**src/rtl/gamepad_pmod_multi.sv**
```systemverilog
// Gamepad Pmod receiver for 1..4 pads with frame-length checking,
// press/release event pulses and a link watchdog.
module gamepad_pmod_multi #(
  parameter int NUM_PADS       = 2,
  parameter int BITS_PER_PAD   = 12,
  parameter int SYNC_STAGES    = 2,
  parameter int TIMEOUT_CYCLES = 1048576
) (
  input  logic                               clk,
  input  logic                               rst_n,
  input  logic                               pmod_data,
  input  logic                               pmod_clk,
  input  logic                               pmod_latch,
  output logic [NUM_PADS*BITS_PER_PAD-1:0]   buttons,
  output logic [NUM_PADS*BITS_PER_PAD-1:0]   pressed_evt,
  output logic [NUM_PADS*BITS_PER_PAD-1:0]   released_evt,
  output logic [NUM_PADS-1:0]                is_present,
  output logic                               frame_valid,
  output logic                               frame_error,
  output logic                               link_timeout
);

  localparam int TOTAL = NUM_PADS * BITS_PER_PAD;
  localparam int CW    = $clog2(TOTAL + 2);
  localparam int WW    = $clog2(TIMEOUT_CYCLES + 1);
  localparam logic [CW-1:0] CNT_SAT = CW'(TOTAL + 1);
  localparam logic [WW-1:0] WD_MAX  = WW'(TIMEOUT_CYCLES);
  localparam logic [BITS_PER_PAD-1:0] ONES = '1;

  logic [SYNC_STAGES-1:0] data_sync_q, data_sync_d;
  logic [SYNC_STAGES-1:0] clk_sync_q, clk_sync_d;
  logic [SYNC_STAGES-1:0] latch_sync_q, latch_sync_d;
  logic                   clk_edge_q, latch_edge_q;
  logic [TOTAL-1:0]       shift_q, shift_d;
  logic [TOTAL-1:0]       raw_q, raw_d;
  logic [CW-1:0]          bitcnt_q, bitcnt_d;
  logic [WW-1:0]          wd_q, wd_d;
  logic                   frame_valid_q, frame_valid_d;
  logic                   frame_error_q, frame_error_d;
  logic [TOTAL-1:0]       buttons_q, buttons_d;
  logic [TOTAL-1:0]       prev_q, prev_d;
  logic [TOTAL-1:0]       pressed_q, pressed_d;
  logic [TOTAL-1:0]       released_q, released_d;
  logic [NUM_PADS-1:0]    present_q, present_d;

  logic data_s, clk_rise, latch_rise, len_ok, accept;
  logic [BITS_PER_PAD-1:0] slot;

  assign data_s     = data_sync_q[SYNC_STAGES-1];
  assign clk_rise   = clk_sync_q[SYNC_STAGES-1] & ~clk_edge_q;
  assign latch_rise = latch_sync_q[SYNC_STAGES-1] & ~latch_edge_q;

  assign link_timeout = (wd_q == WD_MAX);
  assign buttons      = buttons_q;
  assign pressed_evt  = pressed_q;
  assign released_evt = released_q;
  assign is_present   = present_q;
  assign frame_valid  = frame_valid_q;
  assign frame_error  = frame_error_q;

  always_comb begin
    data_sync_d  = {data_sync_q[SYNC_STAGES-2:0], pmod_data};
    clk_sync_d   = {clk_sync_q[SYNC_STAGES-2:0], pmod_clk};
    latch_sync_d = {latch_sync_q[SYNC_STAGES-2:0], pmod_latch};
  end

  // A latch coinciding with a clock edge checks the post-edge count.
  always_comb begin
    shift_d       = shift_q;
    bitcnt_d      = bitcnt_q;
    raw_d         = raw_q;
    frame_valid_d = 1'b0;
    frame_error_d = 1'b0;
    len_ok        = 1'b0;
    accept        = 1'b0;
    if (clk_rise) begin
      shift_d = {shift_q[TOTAL-2:0], data_s};
      if (bitcnt_q != CNT_SAT)
        bitcnt_d = bitcnt_q + 1'b1;
    end
    for (int k = 1; k <= NUM_PADS; k++)
      if (bitcnt_d == CW'(k * BITS_PER_PAD))
        len_ok = 1'b1;
    if (latch_rise) begin
      accept = len_ok;
      if (len_ok) begin
        raw_d         = shift_d;
        frame_valid_d = 1'b1;
      end else begin
        frame_error_d = 1'b1;
      end
      shift_d  = '1;
      bitcnt_d = '0;
    end
  end

  always_comb begin
    wd_d = wd_q;
    if (accept)
      wd_d = '0;
    else if (wd_q != WD_MAX)
      wd_d = wd_q + 1'b1;
  end

  always_comb begin
    buttons_d = '0;
    present_d = '0;
    slot      = '0;
    for (int k = 0; k < NUM_PADS; k++) begin
      slot         = raw_q[k*BITS_PER_PAD +: BITS_PER_PAD];
      present_d[k] = (slot != ONES) && !link_timeout;
      if (present_d[k])
        buttons_d[k*BITS_PER_PAD +: BITS_PER_PAD] = slot;
    end
    prev_d     = buttons_q;
    pressed_d  = buttons_q & ~prev_q;
    released_d = ~buttons_q & prev_q;
  end

  always_ff @(posedge clk or negedge rst_n) begin
    if (!rst_n) begin
      data_sync_q   <= '0;
      clk_sync_q    <= '0;
      latch_sync_q  <= '0;
      clk_edge_q    <= 1'b0;
      latch_edge_q  <= 1'b0;
      shift_q       <= '1;
      raw_q         <= '1;
      bitcnt_q      <= '0;
      wd_q          <= '0;
      frame_valid_q <= 1'b0;
      frame_error_q <= 1'b0;
      buttons_q     <= '0;
      prev_q        <= '0;
      pressed_q     <= '0;
      released_q    <= '0;
      present_q     <= '0;
    end else begin
      data_sync_q   <= data_sync_d;
      clk_sync_q    <= clk_sync_d;
      latch_sync_q  <= latch_sync_d;
      clk_edge_q    <= clk_sync_q[SYNC_STAGES-1];
      latch_edge_q  <= latch_sync_q[SYNC_STAGES-1];
      shift_q       <= shift_d;
      raw_q         <= raw_d;
      bitcnt_q      <= bitcnt_d;
      wd_q          <= wd_d;
      frame_valid_q <= frame_valid_d;
      frame_error_q <= frame_error_d;
      buttons_q     <= buttons_d;
      prev_q        <= prev_d;
      pressed_q     <= pressed_d;
      released_q    <= released_d;
      present_q     <= present_d;
    end
  end

endmodule

```
**config.mk**
```make
export PLATFORM = asap7
export DESIGN_NAME = gamepad_pmod_multi
export DESIGN_NICKNAME = d
export VERILOG_FILES = /design/src/rtl/gamepad_pmod_multi.sv
export SDC_FILE = /design/constraint.sdc
export NUM_CORES = 1
export LEC_CHECK = 0
export ABC_AREA = 1
export BUFFER_PORTS_ARGS = -buffer_cell BUFx2_ASAP7_75t_R
export CELL_PAD_IN_SITES_DETAIL_PLACEMENT = 2
export CELL_PAD_IN_SITES_GLOBAL_PLACEMENT = 2
export CORE_MARGIN = 1
export CORE_UTILIZATION = 30
export CORNER = BC
export CTS_BUF_LIST = BUFx4_ASAP7_75t_R
export DETAILED_ROUTE_END_ITERATION = 12
export PLACE_DENSITY_LB_ADDON = 0.1
export SLEW_MARGIN = 40
export SYNTH_ARGS = -nofsm -noshare
export SYNTH_HDL_FRONTEND = slang
export SYNTH_SLANG_ARGS = --single-unit
```
**constraint.sdc**
```tcl
# times in ps, capacitances in fF
create_clock -name clk -period 290 [get_ports clk]
set_input_delay 58 -clock clk [delete_from_list [all_inputs] [get_ports clk]]
set_output_delay 58 -clock clk [all_outputs]
set_load 5 [all_outputs]
```
Word-level counts from Yosys, hierarchy flattened
Index checks and enable logic that the tools add are counted.
{ "totals": {"ff_bits": 182, "input_bits": 5, "output_inout_bits": 77, "elab_cells": 54} }
{ "classes": {"n_addsub": 2, "eq_ne": 7, "muxes": 16, "bitwise_logic": 8, "reduce_logical": 5} }
{ "ops": {"columns": ["op", "n"], "rows": [
  ["bitwise AND 24 bit", 2],
  ["two-way mux 24 bit", 2],
  ["inverter 24 bit", 2],
  ["two-way mux 21 bit", 2],
  ["two-way mux 12 bit", 2],
  ["!= test 12 bit, second input constant", 2],
  ["adder 21 x 1 -> 21 bit, second input constant", 1],
  ["== test 21 bit, second input constant", 1],
  ["!= test 21 bit, second input constant", 1],
  ["two-way mux 5 bit", 3],
  ["two-way mux 1 bit", 7],
  ["adder 5 x 1 -> 5 bit, second input constant", 1],
  ["== test 5 x 4 -> 1 bit, second input constant", 1],
  ["== test 5 bit, second input constant", 1],
  ["!= test 5 bit, second input constant", 1],
  ["bitwise AND 1 bit", 2],
  ["logical AND 1 bit", 2],
  ["inverter 1 bit", 2],
  ["AND reduction 2 bit", 1],
  ["nonzero test 2 bit", 1],
  ["logical NOT 1 bit", 1]
]} }

Depth between registers and ports, before layout
Gate-level depths: netlist of run 1.
{ "depth": {"depth_word": 8, "mapped_depth": 12, "depth_no_buf": 10} }

Worst setup path before layout of run 1
OpenSTA, ideal clock, no wires.
{ "synth_timing": {"path_kind": "register to register", "from": "reg clk_sync_q[1]", "to": "reg wd_q[10]", "setup_time_ps": 14.6, "arrival_ps": 208.0, "required_time_ps": 275.4, "setup_slack_ps": 67.4, "stages_incl_launch_ff": 11, "path_buffers": 1, "period_less_slack_ps": 222.6, "cell_sequence": "DFFASRHQNx1 > INVx3 > NAND2x2 > NOR2x1 > AOI21x1 > NOR2x1 > NAND3x1 > NOR2x2 > NAND2x2 > BUFx3 > AND2x2"} }
{ "synth_between": {"elab_chain_len": 7, "elab_cells_between_ends": 9, "cone_classes": "2 x eq/ne; 5 x mux; 1 x bitwise; 1 x reduce/logical"} }
{ "synth_rtl": {"columns": ["item", "line", "source"], "rows": [
  ["start: declaration", "31", "logic [SYNC_STAGES-1:0] clk_sync_q, clk_sync_d;"],
  ["start signal: assignment", "140", "clk_sync_q <= clk_sync_d;"],
  ["bitwise AND 1 bit (*)", "50", "assign clk_rise = clk_sync_q[SYNC_STAGES-1] & ~clk_edge_q;"],
  ["two-way mux 5 bit (*)", "76", "if (clk_rise) begin"],
  ["== test 5 x 4 -> 1 bit", "82", "if (bitcnt_d == CW'(k * BITS_PER_PAD))"],
  ["two-way mux 1 bit", "82", null],
  ["two-way mux 1 bit (*)", "82", null],
  ["two-way mux 1 bit (*)", "84", "if (latch_rise) begin"],
  ["two-way mux 21 bit / nonzero test 2 bit (equally long branches)", null, null],
  ["end signal: assignment", "147", "wd_q <= wd_d;"],
  ["end: declaration", "37", "logic [WW-1:0] wd_q, wd_d;"]
]} }
Every way passes the cells marked *; elsewhere a longest branch is shown, timed or not.
A chain may end at the register's enable or synchronous reset.

Final worst setup path of run 1
{ "layout_timing": {"from": "reg wd_q[4]", "to": "out link_timeout"} }
{ "layout_between": {"elab_chain_len": 1} }
{ "layout_rtl": {"columns": ["item", "line", "source"], "rows": [
  ["== test 21 bit", "53", "assign link_timeout = (wd_q == WD_MAX);"],
  ["end: declaration", "20", "output logic link_timeout"]
]} }
No other way between the ends.

==> results_dict.tcl, run 1 <==
set metrics [dict create \
    synth_top_cell_area_share_pct 60.5 \
    track_usage_pct 5.47 \
    gr-total-overflow 0 \
    clkTransAtPathRegs_ps 22 \
    ys_ff_latch 182 \
    synth.area.top_cells "DFFASRHQNx1, INVx1, AND2x2" \
    slowest_delay_ps 57 \
    coreArea_um2 373 \
    setup_tns_ps 0 \
    clkSinkCount 182 \
    cts-root-buf "BUFx4" \
    drive_above_1_share_pct 23.0 \
    endpoint_kind "output pin" \
    vias 6392 \
    cp.buffers_inverters 1 \
    die-area_um2 462 \
    drt_iter0_drc 121 \
    post-route-util_pct 36.2 \
    status "complete, no violations" \
    ir_drop_uv 2900 \
    pre_cts_ws_ps 52.9 \
    finalSetupViolCount 0 \
    leakagePower_nw 60.3 \
    cts_buffer_depth 2 \
    grt_start_max_net_pins 60 \
    fin_cells 1145 \
    finalCritPeriodShare_pct 91.5 \
    crit_arrival_ps 207 \
    holdWs_ps 7.82 \
    cts-buffers-inserted 17 \
    finalCriticalPeriod_ps 265 \
    die_height_um 21.5 \
    clk_latency_ps 59 \
    finalPower_mw 1.26 \
    yosysTopAreaCell "DFFASRHQNx1" \
    worstSetupPathType "reg2out" \
    crit_chain "AND4x1 -> AND3x1 -> AND5x1 -> BUFx2" \
    fmax_mhz 3770 \
    hpwl_um 1400 \
    syn_area_per_cell_um2 0.159 \
    port_buffers 81 \
    wl_per_cell_um 1.68 \
    async_flop_share_pct 100 \
    cts_tree "done" \
    slew_viol_final 0 \
    syn2layout_area_growth_pct 18.2 \
    nets 995 \
    routabilityCongestion 0.520 \
    worst_pin_slew_ps 143 \
    clock_skew_ps 4.37 \
    rows 71 \
    p_per_area_nw_per_um2 9330 \
    drc 0 \
    grt_setup_unrepaired "no" \
    drtPass1Iterations 3 \
    slew_headroom_pct 55.3 \
    ys_warn_count 1 \
    grt_pass1_vias 6432 \
    setup_slack_ps 24.6 \
    yosysUniqueCellTypes 28 \
    die_x_um 21.5 \
    viasPerCell 5.58 \
    crit_fanout 5 \
    placed_cell_area_um2 131 \
    antennaDiodeCount 0 \
    setup.worst_path.start_class "flip-flop" \
    worstPathRequired_ps 232 \
    drt-total-wl_um 1920 \
    placed_cells 1109 \
    grt_first_pass_wirelength_um 3210 \
    hold_viol_final 0 \
    syn_inst 716 \
    hold_class "in2reg" \
    antenna_left 0 \
    cp_slowest_cell "DFFASRHQNx1" \
    syn_area_um2 114 \
    yosysSeqAreaShare_pct 60.5 \
    final_area_um2 135 \
    cap_violations 0 \
    initial_core_util_pct 30.6 \
    io_pins 82 \
    ys.flop_type "DFFASRHQNx1" \
    crit_family "simple AND/OR/NAND/NOR gates" \
    htreeDepth 4 \
]
-- timing repair --
action | 4_1_cts | 5_1_grt
setup buffers | 0 | 0
hold buffers | 4 | 0
endpoints found under the hold margin | 6 | 0
resized for setup | 0 | 0
-- cells in the mapped netlist (all sizes together), types with 2 or more instances --
library cell	count
AND2	73
AND3	33
NOR2	53
OAI21	27
DFFASRHQN	182
AO21	25
NAND3	27
OA21	3
NOR3	3
INV	157
AOI21	3
AND5	2
AOI211	6
NAND2	66
BUF	25
XNOR2	2
AND4	14
XOR2	12
-- metal layers --
metal | wire (um) | global-route usage [%]
M2 | 839 | 12.6
M3 | 929 | 10.8
M4 | 101 | 1.69
M5 | 50 | 1.83
M6 | 0 | 0
M7 | 0 | 0
-- logic make-up after synthesis --
kind of cell              synth area share, %
AOI/OAI and AO/OA                        6.28
other                                  0.0384
DFF                                      60.5
xor gates and xnor gates                 1.97
and+or+nand+nor                          23.3
buffers and inverters                    7.92
-- cell usage in the layout, fill, tap and decap left out, types with 21 or more instances in the layout --
cell,n
AND2x2,73
BUFx2,84
OAI21x1,27
AND3x1,33
INVx1,153
AO21x1,25
NAND2x1,63
BUFx4,21
TIEHIx1,182
DFFASRHQNx1,182
NOR2x1,51
NAND3x1,27
-- registers in the layout, indices dropped and copies added (netlist names), 2 cells and up --
register / count
bitcnt_q: 5
data_sync_q: 2
prev_q: 24
clk_sync_q: 2
buttons: 24
raw_q: 24
shift_q: 24
latch_sync_q: 2
is_present: 2
released_evt: 24
pressed_evt: 24
wd_q: 21
-- worst paths after layout --
| path | start | end | slack [ps] | depth (start not counted) |
|---|---|---|---|---|
| worst min register to register | clk_sync_q[0]$_DFF_PN0_ | clk_sync_q[1]$_DFF_PN0_ | 29 | 1 |
| worst max register to register | clk_edge_q$_DFF_PN0_ | raw_q[16]$_DFFE_PN1P_ | 50 | 9 |
| max in group asynchronous | rst_n | raw_q[4]$_DFFE_PN1P_ | 182 | 3 |
| worst min-delay path | pmod_latch | latch_sync_q[0]$_DFF_PN0_ | 8 | 2 |
| min in group asynchronous | rst_n | data_sync_q[0]$_DFF_PN0_ | 13 | 2 |
| worst max-delay path | wd_q[4]$_DFFE_PN0P_ | link_timeout | 25 | 4 |
-- layout make-up --
cell class | instances | area (um2)
multi-input combinational | 351 | 36.0
fill | 2138 | 238
tie | 182 | 7.96
clock inverter | 12 | 0.948
inverter | 157 | 6.94
timing repair buffer | 99 | 7.80
tap | 142 | 4.14
sequential | 182 | 69.0
clock buffer | 20 | 2.04
-- power by group --
group          leakage [nW]  internal (mW)  total, mW  switching (mW)
Sequential             19.2          0.593      0.611          0.0176
Combinational          38.9         0.0379      0.128          0.0902
Clock                  2.19          0.187      0.519           0.332
Power figures use the tool's default switching activity.
==> inputs of run 2 (changes only) <==
GPL_TIMING_DRIVEN = 0   (was default)
PLACE_DENSITY = 0.61   (was default)
PLACE_DENSITY_LB_ADDON = default   (was 0.1)
==> results_dict.tcl, run 2 (same netlist as run 1, synthesis figures left out) <==
set metrics [dict create \
    gr-total-overflow 0 \
    finalPower_mw 1.27 \
    cts_setup_buffers 0 \
    port_buffers 81 \
    slew_viol_final 0 \
    wl_per_cell_um 1.65 \
    cts_hold_buf 4 \
    p_per_area_nw_per_um2 9310 \
    crit_arrival_ps 210 \
    cp_slowest_cell "DFFASRHQNx1" \
    clkTransAtPathRegs_ps 23 \
    antenna_left 0 \
    slew_headroom_pct 59.2 \
    vias 6419 \
    grt_pass1_vias 6323 \
    post-route-util_pct 36.6 \
    holdWs_ps 7.38 \
    rows 71 \
    antennaDiodeCount 0 \
    fmax_mhz 3730 \
    clk_latency_ps 60 \
    die_height_um 21.5 \
    leakagePower_nw 61.6 \
    htreeDepth 4 \
    endpoint_kind "output pin" \
    status "complete, no violations" \
    setup_slack_ps 22.0 \
    io_pins 82 \
    wl_m4_um 91 \
    drive_above_1_share_pct 23.9 \
    finalCriticalPeriod_ps 268 \
    grt_first_pass_wirelength_um 3120 \
    clock_skew_ps 4.66 \
    finalSetupViolCount 0 \
    slowest_delay_ps 58 \
    hold_viol_final 0 \
    rrSetupSlack_ps 33 \
    final_area_um2 136 \
    cts_buffer_depth 2 \
    crit_fanout 5 \
    grt_start_max_net_pins 71 \
    cap_violations 0 \
    hold_class "in2reg" \
    finalCritPeriodShare_pct 92.4 \
    routabilityCongestion 0.507 \
    coreArea_um2 373 \
    track_usage_pct 5.31 \
    nets 1008 \
    cts_tree "done" \
    pre_cts_ws_ps 33.7 \
    cts-root-buf "BUFx4" \
    drc 0 \
    drt_iter0_drc 85 \
    placed_cells 1122 \
    clkSinkCount 182 \
    viasPerCell 5.54 \
    worstSetupPathType "reg2out" \
    worstPathRequired_ps 232 \
    die-area_um2 462 \
    most-common-layout-cells "DFFASRHQNx1, TIEHIx1, INVx1" \
    placed_cell_area_um2 133 \
    hpwl_um 1420 \
    fin_cells 1158 \
    syn2layout_area_growth_pct 19.7 \
    cts-buffers-inserted 17 \
    grt_setup_unrepaired "no" \
    ir_drop_uv 2880 \
    setup.worst_path.start_class "flip-flop" \
    initial_core_util_pct 30.6 \
    drt-total-wl_um 1910 \
    die_x_um 21.5 \
    ctsResizeCount 0 \
    setup_tns_ps 0 \
    drtPass1Iterations 2 \
    crit_chain "AND4x1 -> AND3x1 -> AND5x1 -> BUFx2" \
    m3_wirelength_um 960 \
    worst_pin_slew_ps 131 \
    wirelength_m2_um 811 \
]
==> run 2: cell types whose count changed in the layout (fill, tap and decap cells not counted), moves of 2 or more <==
cell / previous run / this run
BUFx16f: 0 / 2
BUFx2: 84 / 102
BUFx3: 8 / 3
BUFx4: 21 / 17
BUFx4f: 0 / 2
BUFx6f: 6 / 2
==> run 2: report_power, final <==
part           internal [mW]  total (mW)  switching, mW
Sequential             0.593       0.611         0.0176
Combinational         0.0405       0.131         0.0903
Clock                  0.173       0.529          0.356
==> run 2: worst max-delay path: cells and delay by family (launching register included) <==
kind | cells | cell delay (ps)
flip-flops | 1 | 58
buffers and inverters | 1 | 21
AND/OR/NAND/NOR | 3 | 71
==> run 2: final cells by class <==
cell class | instances | area [um2]
clock inverter | 15 | 1.71
sequential | 182 | 69.0
buffer | 25 | 2.10
clock buffer | 17 | 1.74
tie | 182 | 7.96
tap | 142 | 4.14
inverter | 157 | 6.93
multi-input combinational | 351 | 36.0
timing repair buffer | 87 | 6.94
fill | 2147 | 236
==> run 2: worst paths after layout <==
path / cells past startpoint / endpoint / from
setup / recovery: 4 / link_timeout / wd_q[4]$_DFFE_PN0P_
hold / removal: 2 / latch_sync_q[0]$_DFF_PN0_ / pmod_latch
setup reg to reg: 10 / wd_q[18]$_DFFE_PN0P_ / clk_sync_q[1]$_DFF_PN0_
hold reg to reg: 1 / latch_sync_q[1]$_DFF_PN0_ / latch_sync_q[0]$_DFF_PN0_
max in group asynchronous: 4 / raw_q[19]$_DFFE_PN1P_ / rst_n
min in group asynchronous: 2 / clk_sync_q[0]$_DFF_PN0_ / rst_n
==> run 2: layer usage <==
metal / GRT usage (%) / vias to the layer above / part of all wire [%]
M1: - / 2539 / -
M2: 11.9 / 3680 / 43
M3: 10.9 / 150 / 50
M4: 1.60 / 50 / 4.8
M5: 1.68 / 0 / 2.3
M6: 0 / 0 / 0
M7: 0 / - / 0
==> inputs of run 3 (changes only) <==
CORE_UTILIZATION = 43   (was 30)
PLACE_DENSITY = 0.82   (was 0.61)
==> results_dict.tcl, run 3 (same netlist as run 1, synthesis figures left out) <==
set metrics [dict create \
    clk_latency_ps 61 \
    ctsResizeCount 0 \
    setup.worst_path.start_class "flip-flop" \
    cap_violations 0 \
    io_pins 82 \
    track_usage_pct 7.24 \
    cp.buffers_inverters 1 \
    clkSinkCount 182 \
    leakagePower_nw 62.2 \
    crit_family "simple AND/OR/NAND/NOR gates" \
    hold_viol_final 0 \
    ir_drop_uv 3360 \
    finalSetupViolCount 0 \
    cts_setup_buffers 0 \
    setup_tns_ps 0 \
    cts-buffers-inserted 17 \
    antenna_left 0 \
    worstSetupPathType "reg2out" \
    htreeDepth 4 \
    p_per_area_nw_per_um2 9730 \
    slew_viol_final 0 \
    setup_slack_ps 20.9 \
    drc 0 \
    rows 60 \
    die-area_um2 334 \
    m3_wirelength_um 1030 \
    nets 1008 \
    drtPass1Iterations 3 \
    crit_chain "AND4x1 -> AND3x1 -> AND5x1 -> BUFx2" \
    wirelength_m2_um 754 \
    grt_pass1_vias 6639 \
    hold_class "in2async" \
    grt_setup_unrepaired "no" \
    slew_headroom_pct 52.2 \
    crit_arrival_ps 211 \
    clkTransAtPathRegs_ps 27 \
    hpwl_um 1440 \
    pre_cts_ws_ps 38.9 \
    vias 6482 \
    cts_buffer_depth 2 \
    status "complete, no violations" \
    cts-root-buf "BUFx4" \
    grt_first_pass_wirelength_um 3200 \
    gr-total-overflow 0 \
    holdWs_ps 6.92 \
    drt-total-wl_um 1900 \
    fill_cells 1738 \
    cts_tree "done" \
    crit_fanout 5 \
    endpoint_kind "output pin" \
    initial_core_util_pct 43.3 \
    die_height_um 18.3 \
    clock_skew_ps 6.82 \
    wl_per_cell_um 1.67 \
    coreArea_um2 263 \
    viasPerCell 5.71 \
    worst_pin_slew_ps 153 \
    grt_start_max_net_pins 69 \
    finalCritPeriodShare_pct 92.8 \
    antennaDiodeCount 0 \
    syn2layout_area_growth_pct 20.6 \
    cp_slowest_cell "DFFASRHQNx1" \
    port_buffers 81 \
    die_x_um 18.3 \
    worstPathRequired_ps 232 \
    slowest_delay_ps 58 \
    drt_iter0_drc 117 \
    most-common-layout-cells "DFFASRHQNx1, TIEHIx1, INVx1" \
    fmax_mhz 3720 \
    routabilityCongestion 0.523 \
    drive_above_1_share_pct 23.9 \
    wl_m4_um 83 \
    finalCriticalPeriod_ps 269 \
]
## run 3: changes by cell type in the layout (fill, tap and decap cells not counted)
cell / before / now
CKINVDCx8: 0 / 3
BUFx4: 17 / 18
INVx4: 2 / 0
CKINVDCx6p67: 1 / 4
INVx5: 4 / 6
INVx2: 6 / 2
INVx3: 4 / 1
## run 3: where the power goes
group	internal [mW]	switching, mW
sequential	0.593	0.0177
clock	0.201	0.395
combinational	0.0406	0.0907
total	0.834	0.503
## run 3: layout make-up
type                    count  area (um2)  area share, %
tie cells                 182        7.96           5.79
repair buffers             87        6.94           5.05
clock inverters            14        3.30           2.40
plain buffers              25        2.10           1.53
well taps                 120        3.50           2.54
inverters                 157        6.93           5.04
clock buffers              18        1.84           1.34
multi-input cells         351        36.0           26.1
flip-flops and latches    182        69.0           50.2
## run 3: per-layer routing
metal | part of all wire (%) | up-vias | global-route usage [%]
M1 | - | 2539 | -
M2 | 40 | 3681 | 15.7
M3 | 54 | 212 | 16.0
M4 | 4.4 | 50 | 1.81
M5 | 1.8 | 0 | 1.74
M6 | 0 | 0 | 0
M7 | 0 | - | 0
## run 3: repair_timing
item	4_1_cts	5_1_grt
endpoints found under the setup margin	0	0
hold buffers	4	0
endpoints found under the hold margin	8	0
## run 3: worst reg2reg max path: cells and delay by family, from the launching register on
family	cells	stage delay [ps]
simple gates	7	132
flops	1	56
buf+inv	2	41
compound gates	1	14
## run 3: worst paths after layout
kind / startpoint / to / slack [ps] / depth (start not counted)
worst max-delay path: wd_q[4]$_DFFE_PN0P_ / link_timeout / 21 / 4
worst min-delay path: rst_n / pressed_evt[18]$_DFF_PN0_ / 7 / 2
worst max register to register: clk_sync_q[1]$_DFF_PN0_ / wd_q[19]$_DFFE_PN0P_ / 32 / 10
min in group clk: pmod_clk / clk_sync_q[0]$_DFF_PN0_ / 7 / 2
worst min register to register: latch_sync_q[0]$_DFF_PN0_ / latch_sync_q[1]$_DFF_PN0_ / 32 / 1
max in group asynchronous: rst_n / shift_q[11]$_DFF_PN1_ / 101 / 4
## run 3: per-stage QoR
stage | instances | util [%] | total power [mW] | area, um2
after floorplan | 897 | - | 0.723 | 122
after global placement | 1098 | 49.9 | 0.755 | 131
after detailed placement | 1100 | 50.2 | 0.760 | 132
after CTS | 1136 | 52.2 | 1.35 | 138
after global routing | 1136 | 52.2 | 1.39 | 138
final | 1136 | 52.2 | 1.34 | 138
